[src/rtl/kalman_sequencer.sv]
`default_nettype none
// ============================================================================
//  Module   : kalman_sequencer
//  Purpose  : Initiator/controller for the three-axis Kalman ALU. Holds the
//             latest gyro and accelerometer samples, measures elapsed time as
//             dt, launches an ALU update (load_gyro, settle, axis enables),
//             captures the updated angles and presents them on a valid/ready
//             handshake.
//  Ports    :
//    clk, n_rst                       clock, asynchronous active-low reset
//    gyro_valid, gyro_in[47:0]        gyro sample strobe/data (roll/pitch/yaw)
//    acc_valid, acc_pitch/yaw/roll    accelerometer sample strobe/data
//    alu_gyro_data, alu_dt,
//    alu_pitch/yaw/roll_meas          operands driven to the ALU
//    load_gyro, pitch/yaw/roll_en     ALU strobes
//    alu_pitch/yaw/roll               ALU result registers
//    att_valid, att_ready,
//    att_pitch/yaw/roll               downstream attitude handshake
//    busy                             high whenever not IDLE
//    overrun                          sticky: a held sample was overwritten
//  Revision : 1.0 - initial release
// ============================================================================
module kalman_sequencer #(
   parameter int SETTLE_CYCLES = 4,
   parameter int DT_DIV        = 1000
) (
   input  logic        clk,
   input  logic        n_rst,
   input  logic        gyro_valid,
   input  logic [47:0] gyro_in,
   input  logic        acc_valid,
   input  logic [15:0] acc_pitch,
   input  logic [15:0] acc_yaw,
   input  logic [15:0] acc_roll,
   output logic [47:0] alu_gyro_data,
   output logic [7:0]  alu_dt,
   output logic [15:0] alu_pitch_meas,
   output logic [15:0] alu_yaw_meas,
   output logic [15:0] alu_roll_meas,
   output logic        load_gyro,
   output logic        pitch_en,
   output logic        yaw_en,
   output logic        roll_en,
   input  logic [15:0] alu_pitch,
   input  logic [15:0] alu_yaw,
   input  logic [15:0] alu_roll,
   output logic        att_valid,
   input  logic        att_ready,
   output logic [15:0] att_pitch,
   output logic [15:0] att_yaw,
   output logic [15:0] att_roll,
   output logic        busy,
   output logic        overrun
);

   localparam int             c_PRESC_W     = (DT_DIV > 1) ? $clog2(DT_DIV) : 1;
   localparam logic [c_PRESC_W-1:0] c_PRESC_MAX = c_PRESC_W'(DT_DIV - 1);
   localparam logic [7:0]     c_SETTLE_LAST = 8'(SETTLE_CYCLES - 1);
   localparam logic [7:0]     c_DT_MAX      = 8'hFF;

   typedef enum logic [2:0] {
      S_IDLE    = 3'd0,
      S_LOAD    = 3'd1,
      S_SETTLE  = 3'd2,
      S_UPDATE  = 3'd3,
      S_CAPTURE = 3'd4,
      S_PRESENT = 3'd5
   } state_t;

   state_t r_state;
   state_t w_state_next;

   logic [47:0]          r_gyro_hold;
   logic [15:0]          r_acc_pitch_hold;
   logic [15:0]          r_acc_yaw_hold;
   logic [15:0]          r_acc_roll_hold;
   logic                 r_gyro_seen;
   logic                 r_acc_seen;
   logic                 r_overrun;
   logic [c_PRESC_W-1:0] r_presc;
   logic [7:0]           r_dt_cnt;
   logic [7:0]           r_settle_cnt;
   logic [47:0]          r_alu_gyro_data;
   logic [7:0]           r_alu_dt;
   logic [15:0]          r_alu_pitch_meas;
   logic [15:0]          r_alu_yaw_meas;
   logic [15:0]          r_alu_roll_meas;
   logic [15:0]          r_att_pitch;
   logic [15:0]          r_att_yaw;
   logic [15:0]          r_att_roll;

   logic w_in_load;
   logic w_settle_done;

   assign w_in_load     = (r_state == S_LOAD);
   assign w_settle_done = (r_settle_cnt == c_SETTLE_LAST);

   // ------------------------------------------------------------------------
   // State register
   // ------------------------------------------------------------------------
   always_ff @(posedge clk or negedge n_rst) begin
      if (!n_rst) begin
         r_state <= S_IDLE;
      end else begin
         r_state <= w_state_next;
      end
   end

   // ------------------------------------------------------------------------
   // Next-state and strobe decode. Strobes are pure state decodes so they
   // drop to 0 the instant reset is asserted.
   // ------------------------------------------------------------------------
   always_comb begin
      w_state_next = r_state;
      load_gyro    = 1'b0;
      pitch_en     = 1'b0;
      yaw_en       = 1'b0;
      roll_en      = 1'b0;
      att_valid    = 1'b0;
      busy         = 1'b1;
      case (r_state)
         S_IDLE: begin
            busy = 1'b0;
            // Only registered flags count; a same-cycle strobe waits a cycle.
            if (r_gyro_seen && r_acc_seen) begin
               w_state_next = S_LOAD;
            end
         end
         S_LOAD: begin
            load_gyro    = 1'b1;
            w_state_next = S_SETTLE;
         end
         S_SETTLE: begin
            if (w_settle_done) begin
               w_state_next = S_UPDATE;
            end
         end
         S_UPDATE: begin
            pitch_en     = 1'b1;
            yaw_en       = 1'b1;
            roll_en      = 1'b1;
            w_state_next = S_CAPTURE;
         end
         S_CAPTURE: begin
            w_state_next = S_PRESENT;
         end
         S_PRESENT: begin
            att_valid = 1'b1;
            if (att_ready) begin
               w_state_next = S_IDLE;
            end
         end
         default: begin
            w_state_next = S_IDLE;
         end
      endcase
   end

   // ------------------------------------------------------------------------
   // Sample holding, overrun detection, dt measurement, ALU operand and
   // attitude capture registers.
   // ------------------------------------------------------------------------
   always_ff @(posedge clk or negedge n_rst) begin
      if (!n_rst) begin
         r_gyro_hold      <= '0;
         r_acc_pitch_hold <= '0;
         r_acc_yaw_hold   <= '0;
         r_acc_roll_hold  <= '0;
         r_gyro_seen      <= 1'b0;
         r_acc_seen       <= 1'b0;
         r_overrun        <= 1'b0;
         r_presc          <= '0;
         r_dt_cnt         <= '0;
         r_settle_cnt     <= '0;
         r_alu_gyro_data  <= '0;
         r_alu_dt         <= '0;
         r_alu_pitch_meas <= '0;
         r_alu_yaw_meas   <= '0;
         r_alu_roll_meas  <= '0;
         r_att_pitch      <= '0;
         r_att_yaw        <= '0;
         r_att_roll       <= '0;
      end else begin
         // A strobe during LOAD refills the slot being consumed, so it is a
         // fresh sample rather than an overwrite of an unused one.
         if (gyro_valid) begin
            r_gyro_hold <= gyro_in;
            r_gyro_seen <= 1'b1;
            if (r_gyro_seen && !w_in_load) begin
               r_overrun <= 1'b1;
            end
         end else if (w_in_load) begin
            r_gyro_seen <= 1'b0;
         end

         if (acc_valid) begin
            r_acc_pitch_hold <= acc_pitch;
            r_acc_yaw_hold   <= acc_yaw;
            r_acc_roll_hold  <= acc_roll;
            r_acc_seen       <= 1'b1;
            if (r_acc_seen && !w_in_load) begin
               r_overrun <= 1'b1;
            end
         end else if (w_in_load) begin
            r_acc_seen <= 1'b0;
         end

         // dt restarts at every LOAD; a tick landing on that cycle is lost.
         if (w_in_load) begin
            r_presc  <= '0;
            r_dt_cnt <= '0;
         end else if (r_presc == c_PRESC_MAX) begin
            r_presc <= '0;
            if (r_dt_cnt != c_DT_MAX) begin
               r_dt_cnt <= r_dt_cnt + 8'd1;
            end
         end else begin
            r_presc <= r_presc + 1'b1;
         end

         if (r_state == S_SETTLE && !w_settle_done) begin
            r_settle_cnt <= r_settle_cnt + 8'd1;
         end else begin
            r_settle_cnt <= '0;
         end

         // Operands are only written here, so they stay frozen for the rest
         // of the update.
         if (w_in_load) begin
            r_alu_gyro_data  <= r_gyro_hold;
            r_alu_pitch_meas <= r_acc_pitch_hold;
            r_alu_yaw_meas   <= r_acc_yaw_hold;
            r_alu_roll_meas  <= r_acc_roll_hold;
            r_alu_dt         <= r_dt_cnt;
         end

         if (r_state == S_CAPTURE) begin
            r_att_pitch <= alu_pitch;
            r_att_yaw   <= alu_yaw;
            r_att_roll  <= alu_roll;
         end
      end
   end

   assign alu_gyro_data  = r_alu_gyro_data;
   assign alu_dt         = r_alu_dt;
   assign alu_pitch_meas = r_alu_pitch_meas;
   assign alu_yaw_meas   = r_alu_yaw_meas;
   assign alu_roll_meas  = r_alu_roll_meas;
   assign att_pitch      = r_att_pitch;
   assign att_yaw        = r_att_yaw;
   assign att_roll       = r_att_roll;
   assign overrun        = r_overrun;

endmodule
`default_nettype wire

[config.mk]
export PLATFORM = asap7
export DESIGN_NAME = kalman_sequencer
export DESIGN_NICKNAME = d
export VERILOG_FILES = /design/src/rtl/kalman_sequencer.sv
export SDC_FILE = /design/constraint.sdc
export NUM_CORES = 1
export LEC_CHECK = 0
export ABC_AREA = 0
export BUFFER_PORTS_ARGS = -buffer_cell BUFx2_ASAP7_75t_R
export CAP_MARGIN = 20
export CORE_MARGIN = 0.5
export CORE_UTILIZATION = 35
export CORNER = TC
export DETAILED_ROUTE_END_ITERATION = 16
export GPL_ROUTABILITY_DRIVEN = 0
export GPL_TIMING_DRIVEN = 0
export HOLD_SLACK_MARGIN = 2.0
export PLACE_DENSITY_LB_ADDON = 0.1
export SLEW_MARGIN = 10
export SYNTH_ARGS = -nofsm -noshare
export SYNTH_HDL_FRONTEND = slang
export SYNTH_SLANG_ARGS = --single-unit
[constraint.sdc]
# times in ps, capacitances in fF
create_clock -name clk -period 370 [get_ports clk]
set_input_delay 18.5 -clock clk [delete_from_list [all_inputs] [get_ports clk]]
set_output_delay 18.5 -clock clk [all_outputs]
set_load 0.5 [all_outputs]
# After elaboration in Yosys (flattened, before gate mapping)
# Cells that the tools add are included.
classes:
  mux: 21
  n_eq_ne: 11
  n_reduce_logical: 13
  add_sub_neg: 3
ops:
  columns: ["op", "count"]
  rows:
  - ["2-to-1 mux 8 bit", 4]
  - ["2-to-1 mux 10 bit", 2]
  - ["one-hot mux 3 bit (6 select lines)", 1]
  - ["adder 8 x 1 -> 8 bit, second input constant", 2]
  - ["2-to-1 mux 1 bit", 11]
  - ["adder 10 x 1 -> 10 bit, second input constant", 1]
  - ["== test 10 bit, second input constant", 1]
  - ["2-to-1 mux 3 bit", 3]
  - ["== test 8 x 2 -> 1 bit, second input constant", 1]
  - ["inequality test 8 bit, second input constant", 1]
  - ["nonzero test 2 bit", 4]
  - ["== test 3 x 2 -> 1 bit, second input constant", 2]
  - ["== test 3 bit, second input constant", 2]
  - ["inequality test 2 bit, second input constant", 3]
  - ["logical AND 1 bit", 4]
  - ["== test 3 x 1 -> 1 bit, second input constant", 1]
  - ["zero test 3 bit", 1]
  - ["AND reduction 3 bit", 1]
  - ["zero test 1 bit", 2]
  - ["AND reduction 2 bit", 1]
word_totals:
  output_inout_bits: 159
  reg_bits: 280
  elab_cells: 67

# Longest topological paths before layout
# Gate-level depths: netlist (run 1).
depth:
  depth_word: 7
  mapped_depth: 7
  ltp_nobuf: 5

# Worst setup path after synthesis (run 1)
# No wires, ideal clock.
synth_path:
  kind: "reg2reg"
  startpoint: "register r_presc[5]"
  endpoint: "register r_dt_cnt[2]"
  required_ps: 361.3
  stages_incl_launch_ff: 6
  setup_ps: 8.7
  slack_ps: 98.8
  synth_period_minus_slack_ps: 271.2
  arrival_time_ps: 262.5
  cell_sequence: "DFFASRHQNx1 > OR4x1 > OR5x1 > BUFx3 > OR4x1 > AO32x1"
synth_via:
  elab_chain_len: 3
synth_rtl:
  columns: ["item", "line", "source"]
  rows:
  - ["start: declaration", "80", "logic [c_PRESC_W-1:0] r_presc;"]
  - ["start signal: assignment", "218", "r_presc <= r_presc + 1'b1;"]
  - ["== test 10 bit", "212", "end else if (r_presc == c_PRESC_MAX) begin"]
  - ["nonzero test 2 bit (no source line)", null, null]
  - ["AND reduction 2 bit (no source line)", null, null]
  - ["end signal: assignment", "215", "r_dt_cnt <= r_dt_cnt + 8'd1;"]
  - ["end: declaration", "81", "logic [7:0] r_dt_cnt;"]
# Every way passes these cells.
# A chain may end at the register's enable or synchronous reset.

# Worst setup path in the final report (run 1)
layout_path:
  startpoint: "register r_state[0]"
  endpoint: "output port load_gyro"
layout_via:
  elab_chain_len: 2
layout_rtl:
  columns: ["item", "line", "source"]
  rows:
  - ["start: declaration", "70", "state_t r_state;"]
  - ["start signal: assignment", "105", "r_state <= w_state_next;"]
  - ["== test 3 x 1 -> 1 bit", "121", "case (r_state)"]
  - ["2-to-1 mux 1 bit", "121", null]
  - ["end: declaration", "40", "output logic load_gyro,"]
# Every way passes these cells.

==> results.md, run 1 <==
* Status: finished clean
* Slew HR at 21.9%
* Period utilisation layout at 94.0%
* Power density cells at 13700 nW/µm²
* Num rows at 82
* Commonest non-fill, non-tap cell in the layout: BUFx2
* Commonest cells after routing, fill and taps aside: 929 x BUFx2, 280 x DFFASRHQNx1, 280 x TIEHIx1
* Xor/xnor share of the synthesized area at 0.277%
* Post-Place Cells at 1862
* DR iter-0 viols at 250
* H-tree depth at 1
* Crit end category: primary output
* Post-DP HPWL at 2810 µm
* Fmax at 2870 MHz
* # DRC at 0
* Final Max Slew Viols at 0
* Hold endpoint: r_state[0]
* Total Routing Usage GR at 9.09%
* Top fanout value on the critical path at 19
* Seq/Total Area, Yosys at 61.2%
* CTS tree: built
* CTS Buf Count at 17
* Root buffer cell: BUFx8
* Vias post-DR at 14300
* Combinational family with the most area after synthesis: simple AND/OR/NAND/NOR gates
* Final hold viol count at 0
* Clock Pin Slew Worst Setup and Hold Paths at 17 ps
* Lkg Pwr at 179 nW
* Ant. Diodes at 0
* First-pass detailed-route iteration total at 4
* Global-route wire length before repair at 6390 µm
* Post-synthesis compound-gate area fraction at 14.7%
* Yosys cell types at 26
* Placeable Area at 491 µm²
* Setup_tns at 0 ps
* Syn Area/Cell at 0.156 µm²
* Crit path time final at 348 ps
* Routed Antenna Nets at 0
* Non-Filler Instances at 2458
* Worst Hold Class: in -> reg
* Adder-cell share of the synthesized area at 0%
* Port-buffer cells at 305
* Register-to-Register Path Depth at 5
* Internal reg-to-reg setup slack at 60 ps
* WHS Path Cells at 6
* Syn. warnings at 1
* Fin Clk Skew at 7.65 ps
* Final wirelength at 4300 µm
* CP Launch Type: flip-flop
* Vias per cell at 5.81
* Vias in the first global route at 12700
* Simple-Gate Fraction of Synth Area at 16.7%
* Worst vdd ir at 5.47 mV
* Die height at 23.3 µm
* Longest Clk Path Bufs at 3
* R2r startpoint: r_state[0]
* # setup viols final at 0
* # fillers at 2584
* Die Span X at 23.3 µm
* Reg2reg end: alu_gyro_data[27]
* Largest net degree at the start of global routing at 82
* Synthesized cell area at 173 µm²
* HP Start: att_ready
* Max cap viols at 0
* DIE AREA at 541 µm²
* # IOs at 308
* CP arrival at 329 ps
* Crit. Startpoint: r_state[0]
* Share of cells above drive strength 1 at 47.7%
* Worst skew pair latency at 86 ps
* Tot Pwr at 3.60 mW
* Worst slew pin tran at 250 ps
* Nets at 2433
* Initial Util at 35.3%
* Wire length per cell at 1.75 µm
* RSZ-0062 raised after global routing: false
* Synth Instances at 1111
* Critical path class: reg -> out
* Hold Slack at 4.28 ps
* Synth-to-layout area growth at 51.2%
* Grt total ovfl at 0
* WP data required at 352 ps
* Flops & latches, synth at 280
* Clk sinks at 280
## worst max-delay path: stages (launching register included)
cell	delay, ps
DFFASRHQNx1	79
OR3x2	57
INVx2	27
BUFx4f	39
BUFx2	30
## cells in the mapped netlist, drive strengths merged
master     instances  area, µm²
AO32               5      0.583
OR4                9      0.919
XOR2               3      0.481
INV              170       7.45
AND2               7      0.612
OA211              3      0.350
BUF               63       4.83
NOR2             148       12.9
AND3              18       1.57
OR5                4      0.467
NOR3               2      0.321
OA21             109       11.1
AO21             145       12.7
OR2                4      0.379
TIEHI              1     0.0437
AOI21              1      0.117
OR3               14       1.22
AND4               2      0.204
OAI21              5      0.583
NAND2            117       10.2
DFFASRHQN        280        106
AO22               1      0.131
## worst max path at each step
| stage | endpoint | cells after the start |
|---|---|---|
| 4_1_cts | load_gyro | 4 |
| 3_5_place_dp | alu_gyro_data[45] | 6 |
| 5_1_grt | load_gyro | 4 |
| 6_report | load_gyro | 4 |
| 3_3_place_gp | alu_roll_meas[7] | 1 |
| 2_1_floorplan | r_dt_cnt[2] | 5 |
## timing repair
action,CTS,global route
setup buffers,2,0
hold buffers,381,185
gates resized for setup,2,0
hold endpoints to repair,284,135
setup endpoints to repair,1,0
## where the power goes
group / total (mW) / internal (mW) / switching (mW)
clock network: 0.674 / 0.360 / 0.314
registers: 1.36 / 1.22 / 0.140
logic: 1.57 / 0.857 / 0.710
total: 3.60 / 2.44 / 1.16
## per-stage QoR
stage	utilization, %	cell area [µm²]	setup slack (ps)
6_report	53.3	262	22.1
3_5_place_dp	43.6	214	30.5
4_1_cts	50.6	249	19.6
3_3_place_gp	43.3	213	-194
2_1_floorplan	-	186	98.8
5_1_grt	53.3	262	6.03
## cell type report
cell class / instances / area, µm² / share of cell area, %
flip-flops and latches: 280 / 106 / 40.5
inverters: 170 / 7.45 / 2.84
clock inverters: 4 / 0.335 / 0.128
repair buffers: 876 / 65.1 / 24.8
plain buffers: 62 / 4.78 / 1.82
multi-input cells: 597 / 55.0 / 21.0
tie cells: 280 / 12.2 / 4.67
well taps: 164 / 4.78 / 1.82
clock buffers: 25 / 6.34 / 2.42
## routing by layer
metal	wire [µm]	global-route usage (%)	vias to the layer above
M5	167	2.22	0
M1	-	-	5524
M2	1630	21.1	7793
M3	2140	18.6	737
M6	0	0	0
M4	358	2.63	217
M7	0	0	-
## cells by family after synthesis
logic type             Yosys count
AND/OR/NAND/NOR                325
flip-flops                     280
AO/OA/AOI/OAI                  269
buffers and inverters          233
XOR/XNOR                         3
other                            1
Note: power is estimated with default switching activity, not from simulation.
==> inputs of run 2 (changes only) <==
- CTS_BUF_LIST: default -> BUFx8_ASAP7_75t_R
==> results.md, run 2 (synthesis results as in run 1) <==
* Non-Filler Instances at 2389 (-2.8%)
* Placeable Area at 491 µm² (unchanged)
* Wire length per cell at 1.76 µm (+0.64%)
* Worst skew pair latency at 81 ps (-4 ps)
* Pint at 2.51 mW (+2.7%)
* Commonest cells after routing, fill and taps aside: 825 x BUFx2, 280 x DFFASRHQNx1, 280 x TIEHIx1
* Final wirelength at 4210 µm (-2.2%)
* Initial Util at 35.3% (unchanged)
* Global-route wire length before repair at 6500 µm (+1.7%)
* Comb pwr share at 42.0% (-1.5 points)
* Power density cells at 14300 nW/µm² (+3.9%)
* Worst slew pin tran at 246 ps (-4.25 ps)
* CP arrival at 328 ps (-2 ps)
* Final hold viol count at 0 (unchanged)
* Setup_tns at 0 ps (unchanged)
* Internal reg-to-reg setup slack at 59 ps (-2 ps)
* Clock share of power at 20.8% (+2.1 points)
* Commonest non-fill, non-tap cell in the layout: BUFx2
* Final worst setup slack at 23.8 ps (+1.68 ps)
* DR iter-0 viols at 265 (+6.0%)
* Max cap viols at 0 (unchanged)
* Ant. Diodes at 0 (unchanged)
* Nets at 2350 (-3.4%)
* Final Cell Area at 257 µm² (-2.0%)
* Die Span X at 23.3 µm (unchanged)
* Critical path, cell by cell: INVx1 -> OR3x2 -> INVx2 -> BUFx6f -> BUFx2
* Lkg Pwr at 174 nW (-2.9%)
* Period utilisation layout at 93.6% (-0.46 points)
* Top fanout value on the critical path at 19 (unchanged)
* Num rows at 82 (unchanged)
* M3 wire length at 2040 µm (-4.7%)
* CTS tree: built
* Fmax at 2890 MHz (+0.49%)
* Share of cells above drive strength 1 at 45.6% (-2.2 points)
* Reg power frac at 37.2% (-0.6 points)
* Place WS at 30.5 ps (unchanged)
* Fin Clk Skew at 3.74 ps (-3.91 ps)
* First-pass detailed-route iteration total at 4 (unchanged)
* Post-DP HPWL at 2810 µm (unchanged)
* Grt total ovfl at 0 (unchanged)
* Vias in the first global route at 13100 (+2.6%)
* Worst vdd ir at 5.39 mV (-1.5%)
* Clk sinks at 280 (unchanged)
* Status: finished clean
* Sw frac at 31.8% (-0.52 points)
* Crit path time final at 346 ps (-1.68 ps)
* Vias post-DR at 14000 (-1.8%)
* Clock Pin Slew Worst Setup and Hold Paths at 15 ps (-2 ps)
* Post-Place Cells at 1862 (unchanged)
* Total Routing Usage GR at 9.33% (+0.23 points)
* Worst Hold Class: in -> reg
* CTS Buf Count at 37 (+20)
* Critical path class: reg -> out
* Wl on M2 at 1590 µm (-2.3%)
* Root buffer cell: BUFx8
* M4 wire len at 371 µm (+3.6%)
* Crit end category: primary output
* Routed Antenna Nets at 0 (unchanged)
* Die height at 23.3 µm (unchanged)
* Slew HR at 23.2% (+1.3 points)
* Crit path largest cell delay at 67 ps (-12 ps)
* Final Max Slew Viols at 0 (unchanged)
* Crit path max-delay cell type: DFFASRHQNx1
* Area of placed instances at 214 µm² (unchanged)
* # DRC at 0 (unchanged)
* # IOs at 308 (unchanged)
* H-tree depth at 2 (+1)
* Largest net degree at the start of global routing at 82 (unchanged)
* Longest Clk Path Bufs at 3 (unchanged)
* Vias per cell at 5.87 (+1.0%)
* CP Launch Type: flip-flop
* Synth-to-layout area growth at 48.2%
* # setup viols final at 0 (unchanged)
* Port-buffer cells at 305 (unchanged)
* RSZ-0062 raised after global routing: false
* WP data required at 352 ps (about the same)
* Switch Pwr at 1.17 mW (+0.26%)
* DIE AREA at 541 µm² (unchanged)
-- run 2: cell count changes in the layout (fill, tap and decap cells not counted), sizes merged --
cell  delta
INV     +12
BUF     -81
-- run 2: worst max-delay path, delay by kind of cell, from the launching register on --
kind	cells	cell delay [ps]
buffers and inverters	4	113
flip-flops	1	67
AND/OR/NAND/NOR	1	54
-- run 2: per-stage QoR --
| stage | power, mW | hold WS [ps] | util, % |
|---|---|---|---|
| floorplan | 2.28 | -2.66 | - |
| global route | 3.82 | 2.06 | 52.3 |
| finish | 3.67 | 5.48 | 52.3 |
| global placement | 2.75 | 42.1 | 43.3 |
| detailed placement | 2.75 | 28.8 | 43.6 |
| CTS | 3.66 | -46.5 | 51.2 |
-- run 2: path summary, 6_finish.rpt --
path,endpoint,start,cells after the start
worst max register to register,alu_gyro_data[22],r_state[1],6
worst min-delay path,r_acc_seen,acc_valid,3
worst min register to register,r_dt_cnt[7],r_dt_cnt[7],1
min in group asynchronous,att_roll[11],n_rst,5
max in group asynchronous,alu_dt[5],n_rst,6
worst max-delay path,load_gyro,r_state[1],5
-- run 2: what timing repair did --
action / 4_1_cts / 5_1_grt
pin swaps: 0 / 0
gates cloned: 0 / 0
gates resized for setup: 2 / 1
hold buffers: 388 / 75
hold endpoints to repair: 251 / 44
setup buffers: 1 / 1
setup endpoints to repair: 1 / 1
-- run 2: area by class of cell --
type                    count  area, µm²
tie cells                 280       12.2
repair buffers            773       57.6
well taps                 164       4.78
inverters                 170       7.45
clock buffers              47       8.22
multi-input cells         597       55.0
clock inverters            16      0.816
fillers                  2653        234
plain buffers              62       4.81
flip-flops and latches    280        106
-- run 2: per-layer routing --
| metal | GRT usage, % | vias up | share of wire (%) |
|---|---|---|---|
| M7 | 0 | - | 0 |
| M6 | 0 | 0 | 0 |
| M5 | 2.95 | 0 | 4.7 |
| M4 | 3.11 | 248 | 8.8 |
| M3 | 18.7 | 752 | 49 |
| M2 | 21.2 | 7642 | 38 |
| M1 | - | 5372 | - |
-- run 2: power groups by stage --
stage                     Clock (mW)  Combinational (mW)  Sequential [mW]
final                          0.764                1.54             1.36
after global routing           0.810                1.64             1.38
after CTS                      0.778                1.52             1.37
after detailed placement           0                1.37             1.38
after global placement             0                1.36             1.39
after floorplan                    0               0.913             1.37
==> inputs of run 3 (changes only) <==
- CORE_MARGIN: 0.5 -> 1.5
==> results.md, run 3 (synthesis results as in run 1) <==
* Status: finished clean
* Final wirelength at 4580 µm (+9.0%)
* # setup viols final at 0 (unchanged)
* Vias in the first global route at 13100 (+0.16%)
* WP data required at 352 ps (about the same)
* # fillers at 2640 (-0.49%)
* Die height at 25.3 µm (+8.6%)
* Power density cells at 14300 nW/µm² (-0.10%)
* Lkg Pwr at 176 nW (+1.2%)
* Synth-to-layout area growth at 49.4%
* Crit path max-delay cell type: DFFASRHQNx1
* Place WS at 38.2 ps (+7.73 ps)
* Crit path largest cell delay at 65 ps (-2 ps)
* Initial Util at 35.7% (+0.44 points)
* Commonest non-fill, non-tap cell in the layout: BUFx2
* Post-DP HPWL at 3140 µm (+12%)
* Area of placed instances at 214 µm² (about the same)
* GR Util M4 at 3.10% (-0.0058 points)
* Commonest cells after routing, fill and taps aside: 849 x BUFx2, 280 x DFFASRHQNx1, 280 x TIEHIx1
* Final Max Slew Viols at 0 (unchanged)
* Ant. Diodes at 0 (unchanged)
* Largest net degree at the start of global routing at 78 (-4.9%)
* Critical path, cell by cell: INVx1 -> OR3x2 -> INVx2 -> BUFx4f -> BUFx2
* CP arrival at 321 ps (-7 ps)
* Routed Antenna Nets at 0 (unchanged)
* Internal reg-to-reg setup slack at 65 ps (+6 ps)
* Worst vdd ir at 4.77 mV (-11%)
* H-tree depth at 2 (unchanged)
* Die Span X at 25.3 µm (+8.6%)
* Clock Pin Slew Worst Setup and Hold Paths at 15 ps (about the same)
* Routing usage on M3 at 16.9% (-1.8 points)
* Nets at 2376 (+1.1%)
* Max cap viols at 0 (unchanged)
* DIE AREA at 638 µm² (+18%)
* Final hold viol count at 0 (unchanged)
* Vias per cell at 5.88 (+0.15%)
* CP Launch Type: flip-flop
* Global-route wire length before repair at 6960 µm (+7.0%)
* GR peak layer: M2
* RSZ-0062 raised after global routing: false
* Final worst setup slack at 30.6 ps (+6.80 ps)
* Worst Hold Class: in -> reg
* Grt total ovfl at 0 (unchanged)
* Root buffer cell: BUFx8
* Critical path class: reg -> out
* Placeable Area at 485 µm² (-1.2%)
* First-pass detailed-route iteration total at 5 (+1)
* Slew HR at 33.5% (+10 points)
* Fin Clk Skew at 5.03 ps (+1.28 ps)
* Vias post-DR at 14200 (+1.3%)
* Wire length per cell at 1.90 µm (+7.8%)
* Top fanout value on the critical path at 19 (unchanged)
* DR iter-0 viols at 232 (-12%)
* # DRC at 0 (unchanged)
* CTS Buf Count at 37 (unchanged)
* Crit end category: primary output
* Num rows at 81 (-1.2%)
* M2 usage at 18.5% (-2.8 points)
* Worst slew pin tran at 213 ps (-32.8 ps)
* Total Routing Usage GR at 8.39% (-0.94 points)
* Final Cell Area at 259 µm² (+0.83%)
* CTS tree: built
* # IOs at 308 (unchanged)
* Core Util, Final at 53.4% (+1.1 points)
* Clk sinks at 280 (unchanged)
* Period utilisation layout at 91.7% (-1.8 points)
* Worst skew pair latency at 82 ps (about the same)
* Crit path time final at 339 ps (-6.80 ps)
* Fmax at 2950 MHz (+2.0%)
* Longest Clk Path Bufs at 3 (unchanged)
* Port-buffer cells at 305 (unchanged)
* Share of cells above drive strength 1 at 46.1% (+0.57 points)
[run 3: changes by cell type in the layout (fill, tap and decap cells not counted), sizes merged]
cell  delta
BUF     +27
INV      +2
[run 3: worst paths after layout]
check,start,end,depth (start not counted)
worst min-delay path,gyro_in[29],r_gyro_hold[29],5
min in group asynchronous,n_rst,alu_roll_meas[4],5
worst max-delay path,r_state[2],load_gyro,5
max in group asynchronous,n_rst,att_pitch[6],5
worst min register to register,r_gyro_hold[42],alu_gyro_data[42],2
worst max register to register,r_state[2],alu_dt[3],6
[run 3: repair_timing]
action / CTS / global route
gates cloned: 0 / 0
endpoints found under the setup margin: 1 / 1
hold buffers: 388 / 100
hold endpoints to repair: 213 / 67
pin swaps: 0 / 0
setup buffers: 0 / 3
[run 3: area by class of cell]
| cell class | count | area, µm² | share of cell area, % |
|---|---|---|---|
| multi-input combinational | 597 | 55.0 | 21.2 |
| timing repair buffer | 799 | 59.6 | 23.0 |
| clock buffer | 48 | 8.40 | 3.24 |
| inverter | 170 | 7.45 | 2.87 |
| tap | 162 | 4.72 | 1.82 |
| sequential | 280 | 106 | 41.0 |
| clock inverter | 18 | 0.860 | 0.332 |
| tie | 280 | 12.2 | 4.73 |
| buffer | 62 | 4.78 | 1.85 |
[run 3: layer usage]
metal  wire [µm]  up-vias  part of all wire [%]
M1             -     5427                     -
M2          1730     7808                    38
M3          2220      705                    48
M4           379      254                   8.3
M5           248        0                   5.4
M6             0        0                     0
M7             0        -                     0
[run 3: worst max-delay path, delay by kind of cell, from the launching register on]
kind	cells	cell delay, ps
buffers and inverters	4	115
flip-flops	1	65
AND/OR/NAND/NOR	1	50
[run 3: per-stage QoR]
| stage | hold slack (ps) | setup TNS (ps) | total power, mW | instances |
|---|---|---|---|---|
| floorplan | -2.66 | 0 | 2.28 | 1390 |
| CTS | -47.0 | 0 | 3.70 | 2313 |
| detailed placement | 34.8 | 0 | 2.77 | 1860 |
| global placement | 42.1 | -47678 | 2.77 | 1857 |
| global route | 2.00 | 0 | 3.86 | 2416 |
| finish | 6.56 | 0 | 3.70 | 2416 |
[run 3: power by group]
group          leakage (nW)  total [mW]  internal (mW)  switching (mW)
registers              48.8        1.36           1.22           0.140
logic                   115        1.56          0.848           0.712
clock network          12.0       0.775          0.446           0.329
